$ cat src/rtl/m_store_buffer_pkg.sv
`default_nettype none
// ============================================================================
//  Module      : m_store_buffer_pkg
//  Description : Shared DMOp encodings and byte-enable width used by the
//                M-stage load extender and store buffer.
//  Revision    : 1.0 - initial release
// ============================================================================
package m_store_buffer_pkg;

   // Data-memory operation encodings shared with the load data extender
   localparam logic [2:0] DM_w  = 3'd0;
   localparam logic [2:0] DM_h  = 3'd1;
   localparam logic [2:0] DM_b  = 3'd2;
   localparam logic [2:0] DM_hu = 3'd3;
   localparam logic [2:0] DM_bu = 3'd4;

   // Byte-enable width of one bus word
   localparam int BE_W = 4;

endpackage : m_store_buffer_pkg
`default_nettype wire

$ cat src/rtl/m_store_align.sv
`default_nettype none
// ============================================================================
//  Module      : m_store_align
//  Description : Turns a store (addr[1:0], GPR data, DMOp) into byte enables
//                and lane-replicated write data; flags misaligned and
//                illegal (non-store) DMOps.
//  Revision    : 1.0 - initial release
// ============================================================================
module m_store_align
   import m_store_buffer_pkg::*;
(
   input  logic [1:0]      addr_lo_i,
   input  logic [31:0]     wdata_i,
   input  logic [2:0]      dmop_i,
   output logic [BE_W-1:0] be_o,
   output logic [31:0]     wdata_o,
   output logic            misalign_o,
   output logic            illegal_o
);

   // Decode the store width into lane enables, replicated data and legality
   always_comb begin
      be_o       = '0;
      wdata_o    = '0;
      misalign_o = 1'b0;
      illegal_o  = 1'b0;
      case (dmop_i)
         DM_w: begin
            be_o       = 4'b1111;
            wdata_o    = wdata_i;
            misalign_o = (addr_lo_i != 2'b00);
         end
         DM_h: begin
            be_o       = 4'b0011 << addr_lo_i;
            wdata_o    = {2{wdata_i[15:0]}};
            misalign_o = addr_lo_i[0];
         end
         DM_b: begin
            be_o       = 4'b0001 << addr_lo_i;
            wdata_o    = {4{wdata_i[7:0]}};
         end
         // Unsigned load variants are never valid for a store
         DM_hu, DM_bu: illegal_o = 1'b1;
         default:      illegal_o = 1'b1;
      endcase
   end

endmodule : m_store_align
`default_nettype wire

$ cat src/rtl/m_store_buffer.sv
`default_nettype none
// ============================================================================
//  Module      : m_store_buffer
//  Description : M-stage store buffer. Aligns CPU stores into word-aligned
//                bus writes, queues them in a small FIFO drained over a
//                valid/ready bus, raises store exceptions and reports
//                load-after-store word hazards.
//  Revision    : 1.0 - initial release
// ============================================================================
module m_store_buffer
   import m_store_buffer_pkg::*;
#(
   parameter int DEPTH  = 2,
   parameter int ADDR_W = 32
) (
   input  logic              clk,
   input  logic              reset,
   input  logic              req_valid,
   output logic              req_ready,
   input  logic [ADDR_W-1:0] req_addr,
   input  logic [31:0]       req_wdata,
   input  logic [2:0]        req_dmop,
   output logic              st_exc,
   output logic              bus_valid,
   input  logic              bus_ready,
   output logic [ADDR_W-1:0] bus_addr,
   output logic [31:0]       bus_wdata,
   output logic [BE_W-1:0]   bus_be,
   input  logic [ADDR_W-1:0] ld_addr,
   output logic              ld_hit,
   output logic              empty
);

   localparam int               PTR_W    = $clog2(DEPTH);
   localparam int               CNT_W    = PTR_W + 1;
   localparam int               WA_W     = ADDR_W - 2;
   localparam logic [PTR_W-1:0] PTR_ONE  = PTR_W'(1);
   localparam logic [CNT_W-1:0] CNT_ONE  = CNT_W'(1);
   localparam logic [CNT_W-1:0] CNT_FULL = CNT_W'(DEPTH);

   // FIFO storage: word address, replicated data, byte enables, valid
   logic [WA_W-1:0]  waddr_q [DEPTH];
   logic [31:0]      data_q  [DEPTH];
   logic [BE_W-1:0]  be_q    [DEPTH];
   logic [DEPTH-1:0] vld_q;

   logic [PTR_W-1:0] wr_ptr_q, wr_ptr_d;
   logic [PTR_W-1:0] rd_ptr_q, rd_ptr_d;
   logic [CNT_W-1:0] cnt_q,    cnt_d;

   logic [BE_W-1:0]  w_be;
   logic [31:0]      w_wdata;
   logic             w_misalign;
   logic             w_illegal;
   logic             w_enq;
   logic             w_deq;
   logic [DEPTH-1:0] w_hit;
   logic             w_ld_lo_unused;

   m_store_align u_align (
      .addr_lo_i  (req_addr[1:0]),
      .wdata_i    (req_wdata),
      .dmop_i     (req_dmop),
      .be_o       (w_be),
      .wdata_o    (w_wdata),
      .misalign_o (w_misalign),
      .illegal_o  (w_illegal)
   );

   assign st_exc    = req_valid & (w_misalign | w_illegal);
   assign req_ready = (cnt_q != CNT_FULL);
   assign empty     = (cnt_q == '0);
   assign w_enq     = req_valid & req_ready & ~st_exc;
   assign w_deq     = bus_valid & bus_ready;

   // Bus side is driven purely from the registered head entry
   assign bus_valid = vld_q[rd_ptr_q];
   assign bus_addr  = {waddr_q[rd_ptr_q], 2'b00};
   assign bus_wdata = data_q[rd_ptr_q];
   assign bus_be    = be_q[rd_ptr_q];

   // Byte offset of the load does not matter for a word-granular hazard
   assign w_ld_lo_unused = ^ld_addr[1:0];

   // Per-entry word match against the load in M
   for (genvar i = 0; i < DEPTH; i++) begin : g_hit
      assign w_hit[i] = vld_q[i] & (waddr_q[i] == ld_addr[ADDR_W-1:2]);
   end
   assign ld_hit = |w_hit;

   // Next-state for pointers and occupancy count
   always_comb begin
      wr_ptr_d = wr_ptr_q;
      rd_ptr_d = rd_ptr_q;
      cnt_d    = cnt_q;
      if (w_enq) wr_ptr_d = wr_ptr_q + PTR_ONE;
      if (w_deq) rd_ptr_d = rd_ptr_q + PTR_ONE;
      if (w_enq && !w_deq)      cnt_d = cnt_q + CNT_ONE;
      else if (w_deq && !w_enq) cnt_d = cnt_q - CNT_ONE;
   end

   // Pointer and count registers
   always_ff @(posedge clk or posedge reset) begin
      if (reset) begin
         wr_ptr_q <= '0;
         rd_ptr_q <= '0;
         cnt_q    <= '0;
      end else begin
         wr_ptr_q <= wr_ptr_d;
         rd_ptr_q <= rd_ptr_d;
         cnt_q    <= cnt_d;
      end
   end

   // Entry storage: retire the head on a handshake, write the tail on accept.
   // Retired entries are zeroed so an empty FIFO presents an all-zero bus.
   always_ff @(posedge clk or posedge reset) begin
      if (reset) begin
         for (int i = 0; i < DEPTH; i++) begin
            waddr_q[i] <= '0;
            data_q[i]  <= '0;
            be_q[i]    <= '0;
         end
         vld_q <= '0;
      end else begin
         if (w_deq) begin
            vld_q[rd_ptr_q]   <= 1'b0;
            waddr_q[rd_ptr_q] <= '0;
            data_q[rd_ptr_q]  <= '0;
            be_q[rd_ptr_q]    <= '0;
         end
         if (w_enq) begin
            vld_q[wr_ptr_q]   <= 1'b1;
            waddr_q[wr_ptr_q] <= req_addr[ADDR_W-1:2];
            data_q[wr_ptr_q]  <= w_wdata;
            be_q[wr_ptr_q]    <= w_be;
         end
      end
   end

endmodule : m_store_buffer
`default_nettype wire

$ cat config.mk
export PLATFORM = asap7
export DESIGN_NAME = m_store_buffer
export DESIGN_NICKNAME = d
export VERILOG_FILES = /design/src/rtl/m_store_buffer_pkg.sv /design/src/rtl/m_store_align.sv /design/src/rtl/m_store_buffer.sv
export SDC_FILE = /design/constraint.sdc
export NUM_CORES = 1
export LEC_CHECK = 0
export BUFFER_PORTS_ARGS = -buffer_cell BUFx3_ASAP7_75t_R
export CAP_MARGIN = 10
export CORE_ASPECT_RATIO = 1.75
export CORE_MARGIN = 2
export CORE_UTILIZATION = 36
export CORNER = TC
export DETAILED_ROUTE_END_ITERATION = 16
export GPL_TIMING_DRIVEN = 0
export SETUP_SLACK_MARGIN = 2.0
export SLEW_MARGIN = 10
export SYNTH_ARGS = -nofsm -noshare
export SYNTH_HDL_FRONTEND = slang
export SYNTH_SLANG_ARGS = --single-unit
$ cat constraint.sdc
# times in ps, capacitances in fF
create_clock -name clk -period 420 [get_ports clk]
set_input_delay 0 -clock clk [delete_from_list [all_inputs] [get_ports clk]]
set_output_delay 0 -clock clk [all_outputs]
set_load 1 [all_outputs]
$ cat asap7_excerpts/config.mk
# Excerpt of asap7/config.mk
# A value set with ?= is a default, which the design's own settings replace.
export DONT_USE_CELLS          = *x1p*_ASAP7* *xp*_ASAP7*
export DONT_USE_CELLS          += SDF* ICG*
export IO_PLACER_H             ?= M4
export IO_PLACER_V             ?= M5
export MIN_ROUTING_LAYER       ?= M2
export MIN_CLK_ROUTING_LAYER   ?= M4
export MAX_ROUTING_LAYER       ?= M7
$ cat asap7_excerpts/tech.lef
# Excerpt of asap7/lef/asap7_tech_1x_201209.lef
LAYER M1
  TYPE ROUTING ;
  DIRECTION VERTICAL ;
  PITCH 0.036 ;
  WIDTH 0.018 ;
END M1
LAYER M2
  TYPE ROUTING ;
  DIRECTION HORIZONTAL ;
  WIDTH 0.018 ;
  PITCH 0.045 0.036 ;
END M2
LAYER M3
  TYPE ROUTING ;
  DIRECTION VERTICAL ;
  PITCH 0.036 ;
  WIDTH 0.018 ;
END M3
LAYER M4
  TYPE ROUTING ;
  DIRECTION HORIZONTAL ;
  PITCH 0.048 ;
  WIDTH 0.024 ;
END M4
LAYER M5
  TYPE ROUTING ;
  DIRECTION VERTICAL ;
  PITCH 0.048 ;
  WIDTH 0.024 ;
END M5
LAYER M6
  TYPE ROUTING ;
  DIRECTION HORIZONTAL ;
  PITCH 0.064 ;
  WIDTH 0.032 ;
END M6
LAYER M7
  TYPE ROUTING ;
  DIRECTION VERTICAL ;
  PITCH 0.064 ;
  WIDTH 0.032 ;
  TYPE ROUTING ;
  DIRECTION VERTICAL ;
END M7
# Excerpt of asap7/lef/asap7sc7p5t_28_R_1x_220121a.lef
SITE asap7sc7p5t
  CLASS CORE ;
  SIZE 0.054 BY 0.270 ;
END asap7sc7p5t
$ cat asap7_excerpts/setRC.tcl
# Excerpt of asap7/setRC.tcl
# Resistance in kohm and capacitance in fF, per um of wire. Final timing uses extracted values instead.
set_layer_rc -layer M2 -resistance 4.62311E-02 -capacitance 1.84542E-01
set_layer_rc -layer M3 -resistance 3.63251E-02 -capacitance 1.53955E-01
set_layer_rc -layer M4 -resistance 2.03083E-02 -capacitance 1.89434E-01
set_layer_rc -layer M5 -resistance 1.93005E-02 -capacitance 1.71593E-01
set_layer_rc -layer M6 -resistance 1.18619E-02 -capacitance 1.76146E-01
set_layer_rc -layer M7 -resistance 1.25311E-02 -capacitance 1.47030E-01
set_wire_rc -signal -resistance 3.23151E-02 -capacitance 1.73323E-01
set_wire_rc -clock -resistance 5.13971E-02 -capacitance 1.44549E-01
$ cat asap7_excerpts/cells.lib
/* Excerpt of the cell library that the flow read, with its values unchanged. It holds, for a
   selection of cell families, the type with the most instances after synthesis (run 1). It also
   covers part of the worst setup path after synthesis (run 1). Delay tables are given for some arcs
   of that path, cut to the rows and columns near its slews and loads. Where several tables fit an
   arc's edges, the slowest sets its delay; tables that set no delay on this path are left out.
   Units and nominal conditions, the same in each file, are given once. Other cells, attributes and
   tables are omitted. */
/* asap7/lib/NLDM/asap7sc7p5t_AO_RVT_TT_nldm_211120.lib.gz */
library (asap7sc7p5t_AO_RVT_TT_nldm_211120) {
  delay_model : table_lookup;
  capacitive_load_unit (1,ff);
  leakage_power_unit : "1pW";
  time_unit : "1ps";
  voltage_unit : "1V";
  nom_temperature : 25;
  nom_voltage : 0.7;
  operating_conditions (PVT_0P7V_25C) {
    process : 1;
    temperature : 25;
    voltage : 0.7;
  }
  cell (AO21x1_ASAP7_75t_R) {
    area : 0.08748;
    leakage_power () {
      value : 121.333;
    }
    pin (Y) {
      direction : output;
      function : "(A1 * A2) + (B)";
    }
    pin (A1) {
      direction : input;
      capacitance : 0.556025;
    }
    pin (A2) {
      direction : input;
      capacitance : 0.57002;
    }
    pin (B) {
      direction : input;
      capacitance : 0.570737;
    }
  }
}
/* asap7/lib/NLDM/asap7sc7p5t_INVBUF_RVT_TT_nldm_220122.lib.gz */
library (asap7sc7p5t_INVBUF_RVT_TT_nldm_211120) {
  lu_table_template (delay_template_7x7_x1) {
    variable_1 : input_net_transition;
    variable_2 : total_output_net_capacitance;
  }
  cell (BUFx2_ASAP7_75t_R) {
    area : 0.0729;
    pin (Y) {
      direction : output;
      function : "A";
      timing () {
        related_pin : "A";
        timing_sense : positive_unate;
        timing_type : combinational;
        cell_fall (delay_template_7x7_x1) {
          index_1 ("20, 40");
          index_2 ("2.88, 5.76");
          values ( \
            "26.8191, 32.0155", \
            "33.4216, 38.7057" \
          );
        }
      }
    }
    pin (A) {
      direction : input;
      capacitance : 0.534279;
    }
  }
  cell (INVx1_ASAP7_75t_R) {
    area : 0.04374;
    pin (Y) {
      direction : output;
      function : "!A";
      timing () {
        related_pin : "A";
        timing_sense : negative_unate;
        timing_type : combinational;
        cell_fall (delay_template_7x7_x1) {
          index_1 ("20, 40");
          index_2 ("0.72, 1.44, 2.88");
          values ( \
            "10.1061, 13.3743, 18.4017", \
            "13.269, 17.8226, 24.5832" \
          );
        }
      }
    }
    pin (A) {
      direction : input;
      capacitance : 0.619928;
    }
  }
}
/* asap7/lib/NLDM/asap7sc7p5t_OA_RVT_TT_nldm_211120.lib.gz */
library (asap7sc7p5t_OA_RVT_TT_nldm_211120) {
  lu_table_template (delay_template_7x7_x1) {
    variable_1 : input_net_transition;
    variable_2 : total_output_net_capacitance;
  }
  cell (OA211x2_ASAP7_75t_R) {
    area : 0.11664;
    pin (Y) {
      direction : output;
      function : "(A1 * B * C) + (A2 * B * C)";
      timing () {
        related_pin : "C";
        timing_sense : positive_unate;
        timing_type : combinational;
        when : "(A1 * A2 * B)";
        cell_fall (delay_template_7x7_x1) {
          index_1 ("5, 10");
          index_2 ("1.44, 2.88");
          values ( \
            "37.0058, 41.0607", \
            "38.6479, 42.7264" \
          );
        }
      }
    }
    pin (A1) {
      direction : input;
      capacitance : 0.488092;
    }
    pin (A2) {
      direction : input;
      capacitance : 0.516908;
    }
    pin (B) {
      direction : input;
      capacitance : 0.393812;
    }
    pin (C) {
      direction : input;
      capacitance : 0.404454;
    }
  }
  cell (OA21x2_ASAP7_75t_R) {
    area : 0.10206;
    leakage_power () {
      value : 177.822;
    }
    pin (Y) {
      direction : output;
      function : "(A1 * B) + (A2 * B)";
    }
    pin (A1) {
      direction : input;
      capacitance : 0.554684;
    }
    pin (A2) {
      direction : input;
      capacitance : 0.584891;
    }
    pin (B) {
      direction : input;
      capacitance : 0.572654;
    }
  }
}
/* asap7/lib/NLDM/asap7sc7p5t_SEQ_RVT_TT_nldm_220123.lib */
library (asap7sc7p5t_SEQ_RVT_TT_nldm_220123) {
  lu_table_template (delay_template_7x7) {
    variable_1 : input_net_transition;
    variable_2 : total_output_net_capacitance;
  }
  cell (DFFASRHQNx1_ASAP7_75t_R) {
    area : 0.37908;
    leakage_power () {
      value : 288.555;
    }
    pin (QN) {
      direction : output;
      function : "IQN";
      timing () {
        related_pin : "CLK";
        timing_sense : non_unate;
        timing_type : rising_edge;
        cell_rise (delay_template_7x7) {
          index_1 ("5, 10, 20");
          index_2 ("0.72, 1.44, 2.88, 5.76");
          values ( \
            "51.286, 56.4726, 65.0016, 79.1087", \
            "53.0107, 58.1956, 66.7304, 80.8384", \
            "56.3661, 61.5683, 70.0939, 84.197" \
          );
        }
      }
    }
    pin (CLK) {
      direction : input;
      capacitance : 0.462899;
    }
    pin (D) {
      direction : input;
      capacitance : 0.561679;
    }
    pin (RESETN) {
      direction : input;
      capacitance : 0.73979;
    }
    pin (SETN) {
      direction : input;
      capacitance : 1.07945;
    }
    ff (IQN,IQNN) {
      clear : "!SETN";
      clocked_on : "CLK";
      next_state : "!D";
      preset : "!RESETN";
    }
  }
}
/* asap7/lib/NLDM/asap7sc7p5t_SIMPLE_RVT_TT_nldm_211120.lib.gz */
library (asap7sc7p5t_SIMPLE_RVT_TT_nldm_211120) {
  lu_table_template (delay_template_7x7_x1) {
    variable_1 : input_net_transition;
    variable_2 : total_output_net_capacitance;
  }
  cell (AND2x2_ASAP7_75t_R) {
    area : 0.08748;
    pin (Y) {
      direction : output;
      function : "(A * B)";
      timing () {
        related_pin : "B";
        timing_sense : positive_unate;
        timing_type : combinational;
        cell_fall (delay_template_7x7_x1) {
          index_1 ("10, 20");
          index_2 ("2.88, 5.76");
          values ( \
            "23.8095, 29.1045", \
            "27.4639, 32.7735" \
          );
        }
      }
    }
    pin (A) {
      direction : input;
      capacitance : 0.483326;
    }
    pin (B) {
      direction : input;
      capacitance : 0.526322;
    }
  }
  cell (OR3x1_ASAP7_75t_R) {
    area : 0.08748;
    pin (Y) {
      direction : output;
      function : "(A) + (B) + (C)";
      timing () {
        related_pin : "C";
        timing_sense : positive_unate;
        timing_type : combinational;
        cell_fall (delay_template_7x7_x1) {
          index_1 ("20, 40, 80");
          index_2 ("0.72, 1.44");
          values ( \
            "31.1625, 34.7543", \
            "34.8504, 38.4776", \
            "40.131, 43.9123" \
          );
        }
      }
    }
    pin (A) {
      direction : input;
      capacitance : 0.591509;
    }
    pin (B) {
      direction : input;
      capacitance : 0.553062;
    }
    pin (C) {
      direction : input;
      capacitance : 0.553348;
    }
  }
}
Yosys cells after proc, flatten, opt, wreduce, memory -nomap -nowiden
Index checks and enable logic that the tools add are counted.
{ "word_totals": {"reg_bits": 138, "latchBits": 0, "mem_bits_rw": 0, "romBits": 0, "inputBits": 103, "out_inout_bits": 73, "word_cells": 106, "memories": 0} }
{ "op_classes": {"addsub": 4, "mul": 0, "div": 0, "order_cmp": 8, "n_eq_ne": 5, "shifts": 2, "mux": 44, "bitwise": 19, "n_reduce_logical": 14} }
{ "ops": {"columns": ["cell", "n"], "rows": [
  ["32-bit 2-to-1 mux", 5],
  ["30-bit 2-to-1 mux", 5],
  ["64-bit 2-to-1 mux", 2],
  ["60-bit 2-to-1 mux", 2],
  ["32-bit case mux with 3 select lines", 1],
  ["64-bit bitwise AND", 1],
  ["64-bit bitwise mux", 1],
  ["32-bit demux with 1-bit select", 2],
  ["64-bit inverter", 1],
  ["60-bit bitwise AND", 1],
  ["60-bit bitwise mux", 1],
  ["30-bit demux with 1-bit select", 2],
  ["30-bit equality test", 2],
  ["60-bit inverter", 1],
  ["4-bit 2-to-1 mux", 5],
  ["8-bit 2-to-1 mux", 2],
  ["4-bit case mux with 3 select lines", 1],
  ["8-bit bitwise AND", 1],
  ["8-bit bitwise mux", 1],
  ["4-bit demux with 1-bit select", 2],
  ["2-bit 2-to-1 mux", 4],
  ["8-bit inverter", 1],
  ["1-bit bitwise AND", 6],
  ["1-bit logical AND", 6],
  ["other kinds (27)", 40]
]} }

Longest topological paths before layout
Gate-level depths: netlist (run 1).
{ "logic_depth": {"ltp_word": 11, "ltp_mapped": 10, "depth_no_buf": 6} }

By module
A second synthesis (run 1) with hierarchy kept.
{ "hier_totals": {"hier_cells": 841, "area_unflattened_um2": 121.306} }
{ "modules_own_cells": {"columns": ["module", "n_inst", "cells_each", "area_per_inst_um2", "seq_area_each_um2"], "rows": [
  ["m_store_buffer", 1, 718, 109.467, 52.313],
  ["m_store_align", 1, 123, 11.839, 0.000]
]} }

Least setup slack after synthesis (run 1)
Ideal clock, no wire load.
{ "synth_timing": {"path_kind": "register to register", "startpoint": "register cnt_q[0]", "endpoint": "register be_q[5] in the netlist's numbering", "setup_time_ps": 26.7, "arrival_ps": 270.2, "required_ps": 393.3, "setup_slack_ps": 123.1, "stages_incl_launch_ff": 9, "n_path_buf": 2, "synth_period_minus_slack_ps": 296.9, "path_cell_list": "DFFASRHQNx1 INVx1 OA21x2 OA211x2 BUFx6f AND2x2 BUFx2 OR3x1 OAI21x1"} }
{ "synth_between": {"elab_chain_cells": 4} }
{ "synth_rtl": {"columns": ["item", "line", "rtl"], "rows": [
  ["start: declaration", "m_store_buffer.sv:49", "logic [CNT_W-1:0] cnt_q, cnt_d;"],
  ["start signal: assignment", "m_store_buffer.sv:111", "cnt_q <= cnt_d;"],
  ["2-bit != test", "m_store_buffer.sv:71", "assign req_ready = (cnt_q != CNT_FULL);"],
  ["1-bit bitwise AND (2 in a row)", "m_store_buffer.sv:73", "assign w_enq = req_valid & req_ready & ~st_exc;"],
  ["8-bit 2-to-1 mux", "m_store_buffer.sv:132", "if (w_enq) begin"],
  ["end signal: indexed assignment", "m_store_buffer.sv:136", "be_q[wr_ptr_q] <= w_be;"],
  ["end: declaration", "m_store_buffer.sv:44", "logic [BE_W-1:0] be_q [DEPTH];"]
]} }
No other way between the ends.
A chain may end at the register's enable or synchronous reset.

Worst setup path in the final report (run 1)
{ "layout_timing": {"startpoint": "register waddr_q[49] in the netlist's numbering", "endpoint": "output port ld_hit"} }
{ "layout_between": {"elab_chain_cells": 3} }
{ "layout_rtl": {"columns": ["item", "line", "rtl"], "rows": [
  ["start: declaration", "m_store_buffer.sv:42", "logic [WA_W-1:0] waddr_q [DEPTH];"],
  ["start signal: indexed assignment", "m_store_buffer.sv:134", "waddr_q[wr_ptr_q] <= req_addr[ADDR_W-1:2];"],
  ["30-bit equality test", "m_store_buffer.sv:87", "assign w_hit[i] = vld_q[i] & (waddr_q[i] == ld_addr[ADDR_W-1:2]);"],
  ["1-bit bitwise AND", "m_store_buffer.sv:87", null],
  ["2-bit OR reduction", "m_store_buffer.sv:89", "assign ld_hit = |w_hit;"],
  ["end: declaration", "m_store_buffer.sv:30", "output logic ld_hit,"]
]} }
No other way between the ends.

The excerpt's cells in the synthesized netlist (run 1)
{ "synth_cell_usage": {"columns": ["cell_type", "n", "area_um2"], "rows": [
  ["DFFASRHQNx1", 138, 52.313],
  ["OA21x2", 103, 10.512],
  ["AO21x1", 93, 8.136],
  ["INVx1", 67, 2.931],
  ["BUFx2", 45, 3.280],
  ["AND2x2", 33, 2.887],
  ["OR3x1", 25, 2.187],
  ["OA211x2", 1, 0.117],
  ["types not in the excerpt (21)", 376, 40.518],
  ["total", 881, 122.880]
]} }

Worst setup path after synthesis (run 1), arc by arc
Ideal clock, no wire load.
{ "synth_path_start": {"path_kind": "register to register", "launch_clock_arrival_ps": 0.0} }
{ "synth_path_arcs": {"columns": ["cell_type", "pins", "edge_in_out", "input_transition_ps", "load_fF", "arc_delay_ps", "t_out_ps"], "rows": [
  ["DFFASRHQNx1", "CLK to QN", "rise to rise", 0.0, 2.70, 62.2, 62.2],
  ["INVx1", "A to Y", "rise to fall", 37.7, 1.69, 18.5, 80.7],
  ["OA21x2", "A2 to Y", "fall to fall", 20.3, 0.40, 25.9, 106.6],
  ["OA211x2", "C to Y", "fall to fall", 8.4, 1.20, 37.4, 144.0],
  ["BUFx6f", "A to Y", "fall to fall", 14.8, 7.13, 22.5, 166.5],
  ["AND2x2", "B to Y", "fall to fall", 12.8, 4.85, 28.5, 195.0],
  ["BUFx2", "A to Y", "fall to fall", 21.7, 5.53, 32.2, 227.2],
  ["OR3x1", "C to Y", "fall to fall", 23.1, 1.25, 34.4, 261.5],
  ["OAI21x1", "B to Y", "fall to rise", 15.9, 0.56, 8.6, 270.2]
]} }
{ "synth_path_end": {"arrival_ps": 270.2, "required_ps": 393.3, "setup_slack_ps": 123.1} }

==> qor.yml, run 1 <==
worstHoldStart: "req_addr[0]"
fin_util: 0.529
synth_cell_type_count: 29
layout_commonest_cell: "BUFx2"
finalHoldViolCount: 0
routedWlPerCell_um: 2.45
dr_wl_m4_um: 429
cp_max_fo: 3
grt_pass1_wl_um: 5960
crit_slowest_cell: "DFFASRHQNx1"
relSlewSlack: 0.664
first_pass_iters: 3
crit_chain: "XNOR2x2 -> OR4x1 -> OR4x1 -> OR4x1 -> OA33x2 -> INVx1 -> BUFx3"
syn_area_sq_um: 123
reg2reg_from: "cnt_q[0]"
m2_length_um: 1330
setup.worst_path.start: "waddr_q[49]"
cp_common_cell: "OR4x1"
clock_latency_ps: 85
ys.warnings.count: 1
status: "completed"
clkTransAtPathRegs_ps: 14
root_buffer: "BUFx8"
die_y_um: 28.4
avgSynthCellArea_sq_um: 0.139
nets: 1573
vias: 11000
globalplace.congestion: 0.591
ctsHtreeMaxLevel: 4
final-setup-viol-count: 0
fin_cells: 1661
core_region_area_sq_um: 333
grt_pass1_vias: 10200
startpoint_type: "flip-flop"
ys_seq_area_frac: 0.426
fmax_mhz: 2570
dpl_cell_area_sq_um: 150
cts_made_buffers: 17
clock-sinks: 138
wl_m3_um: 2140
area_delta_synth_final_pct: 43.6
portBuffers: 169
io_pins: 176
start_util: 0.368
p_leak_nw: 136
vias_per_cell: 6.62
gr-total-overflow: 0
core.rowCount: 89
worst_slew_pin_slew_ps: 108
post-cts-setup-buffers: 0
slowest_delay_ps: 74
arrival_ps: 388
cp_data_required_time_ps: 420
grt_start_max_net_pins: 46
die-area_sq_um: 511
period_needed_ps: 388
cts_buffer_depth: 2
slew_viol_final: 0
netlist_instances: 881
n_antenna_cell: 0
drt_iter0_drc: 211
routed_wl_um: 4060
fin_crit_sh: 0.925
antenna_left: 0
max_cap_violations: 0
grt_setup_unrepaired: "false"
cts_tree: "built"
end_kind: "primary output"
dpl.hpwl_um: 3030
finClkSkew_ps: 13.5
synth.ff_latch_count: 138
drcViolationCount: 0
powerDensity_mw_per_mm2: 15100
vdd_drop_max_mv: 4.58
dpl.cell_count: 1369
track_usage: 0.0955
drive_gt1_frac: 0.481
die_x_um: 18.0
final_cell_mix: "BUFx2, BUFx3, DFFASRHQNx1, TIEHIx1, OA21x2"
stdcell_area_sq_um: 176
critPathKind: "flip-flop to primary output"
tns_ps: 0
cts_resized: 0
min_path_type: "input pin to flip-flop"
[worst max-delay path: cells and delay by family, from the launching register on]
family | cells | cell delay, ps
compound gates | 1 | 38
xor+xnor | 1 | 46
buf+inv | 2 | 27
flops | 1 | 74
simple gates | 3 | 123
[timing repair]
item	4_1_cts	5_1_grt
endpoints found under the setup margin	0	0
endpoints found under the hold margin	236	2
hold buffers	258	2
[Yosys cell counts]
cell / n / area (sq um)
XNOR2x2: 38 / 6.09
BUFx2: 45 / 3.28
OR3x1: 25 / 2.19
BUFx3: 16 / 1.40
NOR2x1: 25 / 2.19
NAND2x2: 2 / 0.292
BUFx6f: 1 / 0.146
DFFASRHQNx1: 138 / 52.3
OA33x2: 1 / 0.146
AO22x1: 17 / 2.23
AO21x1: 93 / 8.14
OAI22x1: 8 / 1.17
AND2x2: 33 / 2.89
AND2x4: 1 / 0.146
TIEHIx1: 1 / 0.0437
OR5x1: 4 / 0.467
OAI21x1: 69 / 8.05
OR4x1: 12 / 1.22
OR2x2: 1 / 0.0875
AOI21x1: 26 / 3.03
AND3x1: 69 / 6.04
TIELOx1: 1 / 0.0437
OA211x2: 1 / 0.117
NAND2x1: 75 / 6.56
OA21x2: 103 / 10.5
INVx1: 67 / 2.93
BUFx4f: 5 / 0.583
AO221x1: 3 / 0.437
NOR2x2: 1 / 0.146
[cell type report]
class,count,area (sq um)
fill,1885,157
multi-input combinational,607,62.1
sequential,138,52.3
timing repair buffer,432,34.8
tie,140,6.12
clock buffer,18,5.48
buffer,67,5.41
tap,178,5.19
inverter,67,2.97
clock inverter,14,2.00
[layer usage]
| metal | part of all wire | vias up | global-route usage |
|---|---|---|---|
| M3 | 0.53 | 686 | 0.211 |
| M2 | 0.33 | 6158 | 0.181 |
| M6 | 0 | 0 | 0 |
| M1 | - | 4042 | - |
| M7 | 0 | - | 0 |
| M4 | 0.11 | 103 | 0.0396 |
| M5 | 0.039 | 0 | 0.0302 |
[through the flow]
step	hold slack [ps]	setup slack, ps	total power, mW
6_report	0.265	31.6	2.66
5_1_grt	0.00510	16.8	2.76
4_1_cts	0.405	24.0	2.68
3_5_place_dp	15.4	94.3	2.09
3_3_place_gp	24.6	-100	2.08
2_1_floorplan	7.90	47.2	1.67
[state kept, by name (all words and copies together) (netlist names)]
signal / flops
data_q: 64
waddr_q: 60
be_q: 8
cnt_q: 2
vld_q: 2
rd_ptr_q: 1
wr_ptr_q: 1
[where the power goes]
part           total, mW  leakage [nW]  switching (mW)  internal (mW)
clock network      0.501          10.3           0.206          0.296
logic               1.39           104           0.585          0.804
registers          0.770          21.9           0.169          0.600
total               2.66           136           0.960           1.70
[cell families (layout without fill, tap and decap cells)]
kind of cell              count (synthesis)  after routing  share of synthesized area
DFF                                     138            138                      0.426
AOI/OAI and AO/OA                       321            321                      0.275
and+or+nand+nor                         248            248                      0.181
buffers and inverters                   134            598                     0.0679
xor gates and xnor gates                 38             38                     0.0496
other                                     2            140                   0.000712
[worst paths after layout]
check / end / slack (ps) / cells past startpoint
max in group asynchronous: data_q[24] / 311 / 8
min in group asynchronous: waddr_q[38] / 6 / 7
worst min-delay path: be_q[7] / 0.3 / 6
worst max-delay path: ld_hit / 32 / 7
worst max register to register: waddr_q[17] / 69 / 10
worst min register to register: data_q[45] / 66 / 2
Power figures use the tool's default switching activity.
==> inputs of run 2 (changes only) <==
--- a/config.mk
+++ b/config.mk
@@ -13,6 +13,7 @@
 export CORNER = TC
 export DETAILED_ROUTE_END_ITERATION = 16
 export GPL_TIMING_DRIVEN = 0
+export PLACE_DENSITY = 0.55
 export SETUP_SLACK_MARGIN = 2.0
 export SLEW_MARGIN = 10
 export SYNTH_ARGS = -nofsm -noshare
==> qor.yml, run 2 (synthesis gave the netlist of run 1 again) <==
largest_register_ffs: 64  # unchanged
arrival_ps: 392  # +3 ps
cts_made_buffers: 17  # unchanged
cts_tree: "built"
relSlewSlack: 0.303  # -0.360
start_util: 0.368  # unchanged
gr-total-overflow: 0  # unchanged
die_y_um: 28.4  # unchanged
cp_max_fo: 3  # unchanged
crit_slowest_cell: "DFFASRHQNx1"
finalHoldViolCount: 0  # unchanged
cp_data_required_time_ps: 420  # about the same
vdd_drop_max_mv: 4.52  # -1.3%
p_sw_mw: 0.949  # -1.1%
cts_buffer_depth: 2  # unchanged
first_pass_iters: 4  # +1
fmax_mhz: 2550  # -0.85%
clock-sinks: 138  # unchanged
r2r_cells: 10  # unchanged
combPwrFrac: 0.523  # about the same
top_regs: "data_q x64, waddr_q x60, be_q x8"
post-cts-setup-buffers: 0  # unchanged
slowest_delay_ps: 75  # about the same
dpl_cell_area_sq_um: 150  # -0.14%
end_kind: "primary output"
drive_gt1_frac: 0.479  # -0.00140
powerDensity_mw_per_mm2: 15100  # +0.26%
cp_common_cell: "OR4x1"
startpoint_type: "flip-flop"
layout_commonest_cell: "BUFx2"
internal_power_mw: 1.70  # +0.21%
final-setup-viol-count: 0  # unchanged
vias: 10800  # -1.4%
clkTransAtPathRegs_ps: 16  # +2 ps
die-area_sq_um: 511  # unchanged
grt_start_max_net_pins: 50  # +8.7%
drcViolationCount: 0  # unchanged
critPathKind: "flip-flop to primary output"
seqPwrFrac: 0.291  # +0.002
grt_pass1_wl_um: 6030  # +1.2%
period_needed_ps: 392  # +3.34 ps
nFillCells: 1938  # +2.8%
ctsHtreeMaxLevel: 4  # unchanged
portBuffers: 169  # unchanged
worst_slew_pin_slew_ps: 223  # +115 ps
drt_iter0_drc: 221  # +4.7%
status: "completed"
crit_chain: "XNOR2x2 -> OR4x1 -> OR4x1 -> OR4x1 -> OA33x2 -> INVx1 -> BUFx3"
routed_wl_um: 4120  # +1.3%
fin_crit_sh: 0.933  # +0.00795
clock_latency_ps: 81  # -4 ps
p_sw_frac: 0.358  # -0.00309
area_delta_synth_final_pct: 42.8
finClkSkew_ps: 7.56  # -5.95 ps
slew_viol_final: 0  # unchanged
io_pins: 176  # unchanged
fin_util: 0.526  # -0.00280
nets: 1569  # -0.25%
core.rowCount: 89  # unchanged
globalplace.congestion: 0.580  # -1.8%
grt_pass1_vias: 10200  # +0.049%
core_region_area_sq_um: 333  # unchanged
vias_per_cell: 6.54  # -1.2%
grt_setup_unrepaired: "false"
dp_slack_ps: 93.6  # -0.725 ps
p_total_mw: 2.65  # -0.27%
routedWlPerCell_um: 2.48  # +1.5%
stdcell_area_sq_um: 176  # -0.53%
final_cell_mix: "BUFx2, BUFx3, DFFASRHQNx1, TIEHIx1, OA21x2"
largest_register: "data_q"
p_leak_nw: 135  # -0.43%
antenna_left: 0  # unchanged
fin_ws_ps: 28.2  # -3.34 ps
clockPowerShare: 0.186  # -0.002
whs_ps: 1.07  # +0.804 ps
n_antenna_cell: 0  # unchanged
track_usage: 0.0968  # +0.00133
hold_path_depth: 6  # unchanged
min_path_type: "input pin to flip-flop"
dpl.hpwl_um: 3060  # +0.96%
max_cap_violations: 0  # unchanged
root_buffer: "BUFx8"
die_x_um: 18.0  # unchanged
## run 2: final cells by class
cell class / count / area, sq um / share of cell area
sequential: 138 / 52.3 / 0.298
buffer: 67 / 5.41 / 0.0308
multi-input combinational: 607 / 62.1 / 0.354
clock buffer: 20 / 5.66 / 0.0322
clock inverter: 12 / 1.31 / 0.00748
tap: 178 / 5.19 / 0.0296
timing repair buffer: 428 / 34.4 / 0.196
tie: 140 / 6.12 / 0.0349
inverter: 67 / 2.97 / 0.0169
## run 2: path summary, 6_finish.rpt
check | from | end | slack (ps)
hold / removal | req_wdata[15] | data_q[15] | 1
setup / recovery | waddr_q[49] | ld_hit | 28
min in group asynchronous | reset | cnt_q[0] | 11
max in group asynchronous | reset | waddr_q[36] | 302
hold reg to reg | data_q[40] | data_q[40] | 66
setup reg to reg | cnt_q[0] | waddr_q[23] | 76
## run 2: stage by stage
step	cells	TNS, ps
5_1_grt	1657	0
4_1_cts	1657	0
2_1_floorplan	1019	0
3_5_place_dp	1368	0
6_report	1657	0
3_3_place_gp	1366	-12088
## run 2: critical path, delay by kind of cell (launching register included)
| kind | cells | cell delay [ps] |
|---|---|---|
| XOR/XNOR | 1 | 46 |
| AND/OR/NAND/NOR | 3 | 124 |
| buffers and inverters | 2 | 28 |
| flip-flops | 1 | 75 |
| AO/OA/AOI/OAI | 1 | 37 |
## run 2: timing repair
item / 4_1_cts / 5_1_grt
endpoints found under the hold margin: 184 / 0
hold buffers: 257 / 0
gates resized for setup: 0 / 0
## run 2: metal layers
layer,wire [um],global-route usage
M2,1330,0.179
M3,2250,0.223
M4,415,0.0386
M5,119,0.0248
M6,0,0
M7,0,0
## run 2: power by group through the flow
stage          Combinational [mW]  Sequential, mW  Clock [mW]
3_3_place_gp                 1.30           0.781           0
6_report                     1.39           0.772       0.493
3_5_place_dp                 1.31           0.781           0
5_1_grt                      1.46           0.785       0.510
2_1_floorplan               0.922           0.751           0
4_1_cts                      1.40           0.773       0.496
==> inputs of run 3 (changes only) <==
--- a/config.mk
+++ b/config.mk
@@ -8,7 +8,7 @@
 export BUFFER_PORTS_ARGS = -buffer_cell BUFx3_ASAP7_75t_R
 export CAP_MARGIN = 10
 export CORE_ASPECT_RATIO = 1.75
-export CORE_MARGIN = 2
+export CORE_MARGIN = 1
 export CORE_UTILIZATION = 36
 export CORNER = TC
 export DETAILED_ROUTE_END_ITERATION = 16
==> qor.yml, run 3 (synthesis gave the netlist of run 1 again) <==
ctsHtreeMaxLevel: 4  # unchanged
grt_pass1_vias: 10400  # +2.0%
grt_use_m4: 0.0292  # -0.00946
fin_util: 0.520  # -0.00614
finClkSkew_ps: 7.30  # -0.266 ps
critPathTopFamily: "simple AND/OR/NAND/NOR gates"
period_needed_ps: 392  # +0.142 ps
die_y_um: 26.4  # -7.0%
min_path_type: "input pin to flip-flop"
start_util: 0.363  # -0.00551
cp_data_required_time_ps: 420  # about the same
worst_slew_pin_slew_ps: 95.5  # -127 ps
final_cell_mix: "BUFx2, BUFx3, DFFASRHQNx1, TIEHIx1, OA21x2"
stdcell_area_sq_um: 176  # +0.33%
drcViolationCount: 0  # unchanged
final-setup-viol-count: 0  # unchanged
core_region_area_sq_um: 339  # +1.5%
slew_viol_final: 0  # unchanged
reg2reg_from: "cnt_q[0]"
whs_ps: 3.95  # +2.88 ps
globalplace.congestion: 0.601  # +3.5%
first_pass_iters: 4  # unchanged
cp_common_cell: "OR4x1"
dp_slack_ps: 94.5  # +0.897 ps
grt_pass1_wl_um: 5860  # -2.9%
n_antenna_cell: 0  # unchanged
nets: 1572  # +0.19%
crit_chain: "XNOR2x2 -> OR4x1 -> OR4x1 -> OR4x1 -> OA33x2 -> INVx1 -> BUFx3"
antenna_left: 0  # unchanged
p_leak_nw: 136  # +0.53%
grt_busiest_layer: "M3"
p_total_mw: 2.65  # -0.13%
nFillCells: 1935  # -0.15%
fin_cells: 1662  # +0.30%
largest_register_ffs: 64  # unchanged
layout_commonest_cell: "BUFx2"
startpoint_type: "flip-flop"
clock-sinks: 138  # unchanged
dpl_cell_area_sq_um: 150  # +0.25%
routed_wl_um: 3900  # -5.3%
relSlewSlack: 0.702  # +0.398
core.rowCount: 90  # +1.1%
die-area_sq_um: 422  # -17%
cts_buffer_depth: 2  # unchanged
largest_register: "data_q"
root_buffer: "BUFx8"
grt_start_max_net_pins: 46  # -8.0%
vias_per_cell: 6.47  # -1.1%
fmax_mhz: 2550  # about the same
powerDensity_mw_per_mm2: 15000  # -0.46%
finalHoldViolCount: 0  # unchanged
routedWlPerCell_um: 2.35  # -5.6%
area_delta_synth_final_pct: 43.3
cp.buffers_inverters: 2  # unchanged
dpl.hpwl_um: 2910  # -4.9%
top_regs: "data_q x64, waddr_q x60, be_q x8"
cts_made_buffers: 17  # unchanged
crit_slowest_cell: "DFFASRHQNx1"
tns_ps: 0  # unchanged
cp_max_fo: 3  # unchanged
clock_latency_ps: 80  # about the same
status: "completed"
gr-total-overflow: 0  # unchanged
portBuffers: 169  # unchanged
max_cap_violations: 0  # unchanged
die_x_um: 16.0  # -11%
drive_gt1_frac: 0.480  # +0.00105
clkTransAtPathRegs_ps: 14  # -2 ps
vias: 10800  # -0.77%
drt_iter0_drc: 162  # -27%
vdd_drop_max_mv: 4.42  # -2.2%
slowest_delay_ps: 75  # about the same
dpl.cell_count: 1371  # +0.22%
setup.worst_path.start: "waddr_q[49]"
end_kind: "primary output"
fin_crit_sh: 0.933  # about the same
critPathKind: "flip-flop to primary output"
use_m2: 0.214  # +0.0349
m3_usage: 0.271  # +0.0480
arrival_ps: 392  # about the same
fin_ws_ps: 28.1  # -0.142 ps
io_pins: 176  # unchanged
grt_setup_unrepaired: "false"
worstHoldStart: "req_wdata[21]"
cts_tree: "built"
track_usage: 0.113  # +0.0162
-- run 3: area by class of cell --
| class | count | area (sq um) | area share |
|---|---|---|---|
| inverters | 67 | 2.97 | 0.0169 |
| clock buffers | 18 | 5.38 | 0.0306 |
| clock inverters | 14 | 1.65 | 0.00936 |
| flip-flops and latches | 138 | 52.3 | 0.297 |
| tie cells | 140 | 6.12 | 0.0348 |
| repair buffers | 431 | 34.9 | 0.198 |
| well taps | 180 | 5.25 | 0.0298 |
| plain buffers | 67 | 5.41 | 0.0307 |
| multi-input cells | 607 | 62.1 | 0.353 |
-- run 3: worst min-delay path: cells and delay by family --
| kind | cells | cell delay (ps) |
|---|---|---|
| buffers and inverters | 3 | 48 |
| AO/OA/AOI/OAI | 2 | 48 |
-- run 3: power by group --
group,internal (mW),switching (mW)
clock network,0.291,0.205
logic,0.804,0.579
registers,0.600,0.170
total,1.70,0.954
-- run 3: final timing paths --
| kind | slack [ps] | to | cells after the start |
|---|---|---|---|
| max in group asynchronous | 305 | data_q[53] | 8 |
| worst min-delay path | 4 | data_q[21] | 5 |
| min in group asynchronous | 15 | cnt_q[1] | 7 |
| worst max register to register | 78 | waddr_q[21] | 10 |
| worst min register to register | 66 | data_q[45] | 2 |
| worst max-delay path | 28 | ld_hit | 7 |
-- run 3: repair_timing --
item	4_1_cts	5_1_grt
gates resized for setup	0	0
hold buffers	259	0
endpoints found under the hold margin	238	0
setup buffers	0	0
endpoints found under the setup margin	0	0
-- run 3: layer usage --
layer  routed length, um  part of all wire  up-vias
M2                  1260              0.32     6042
M6                     0                 0        0
M3                  2240              0.57      579
M1                     -                 -     4040
M5                    96             0.025        0
M7                     0                 0        -
M4                   302             0.077       89
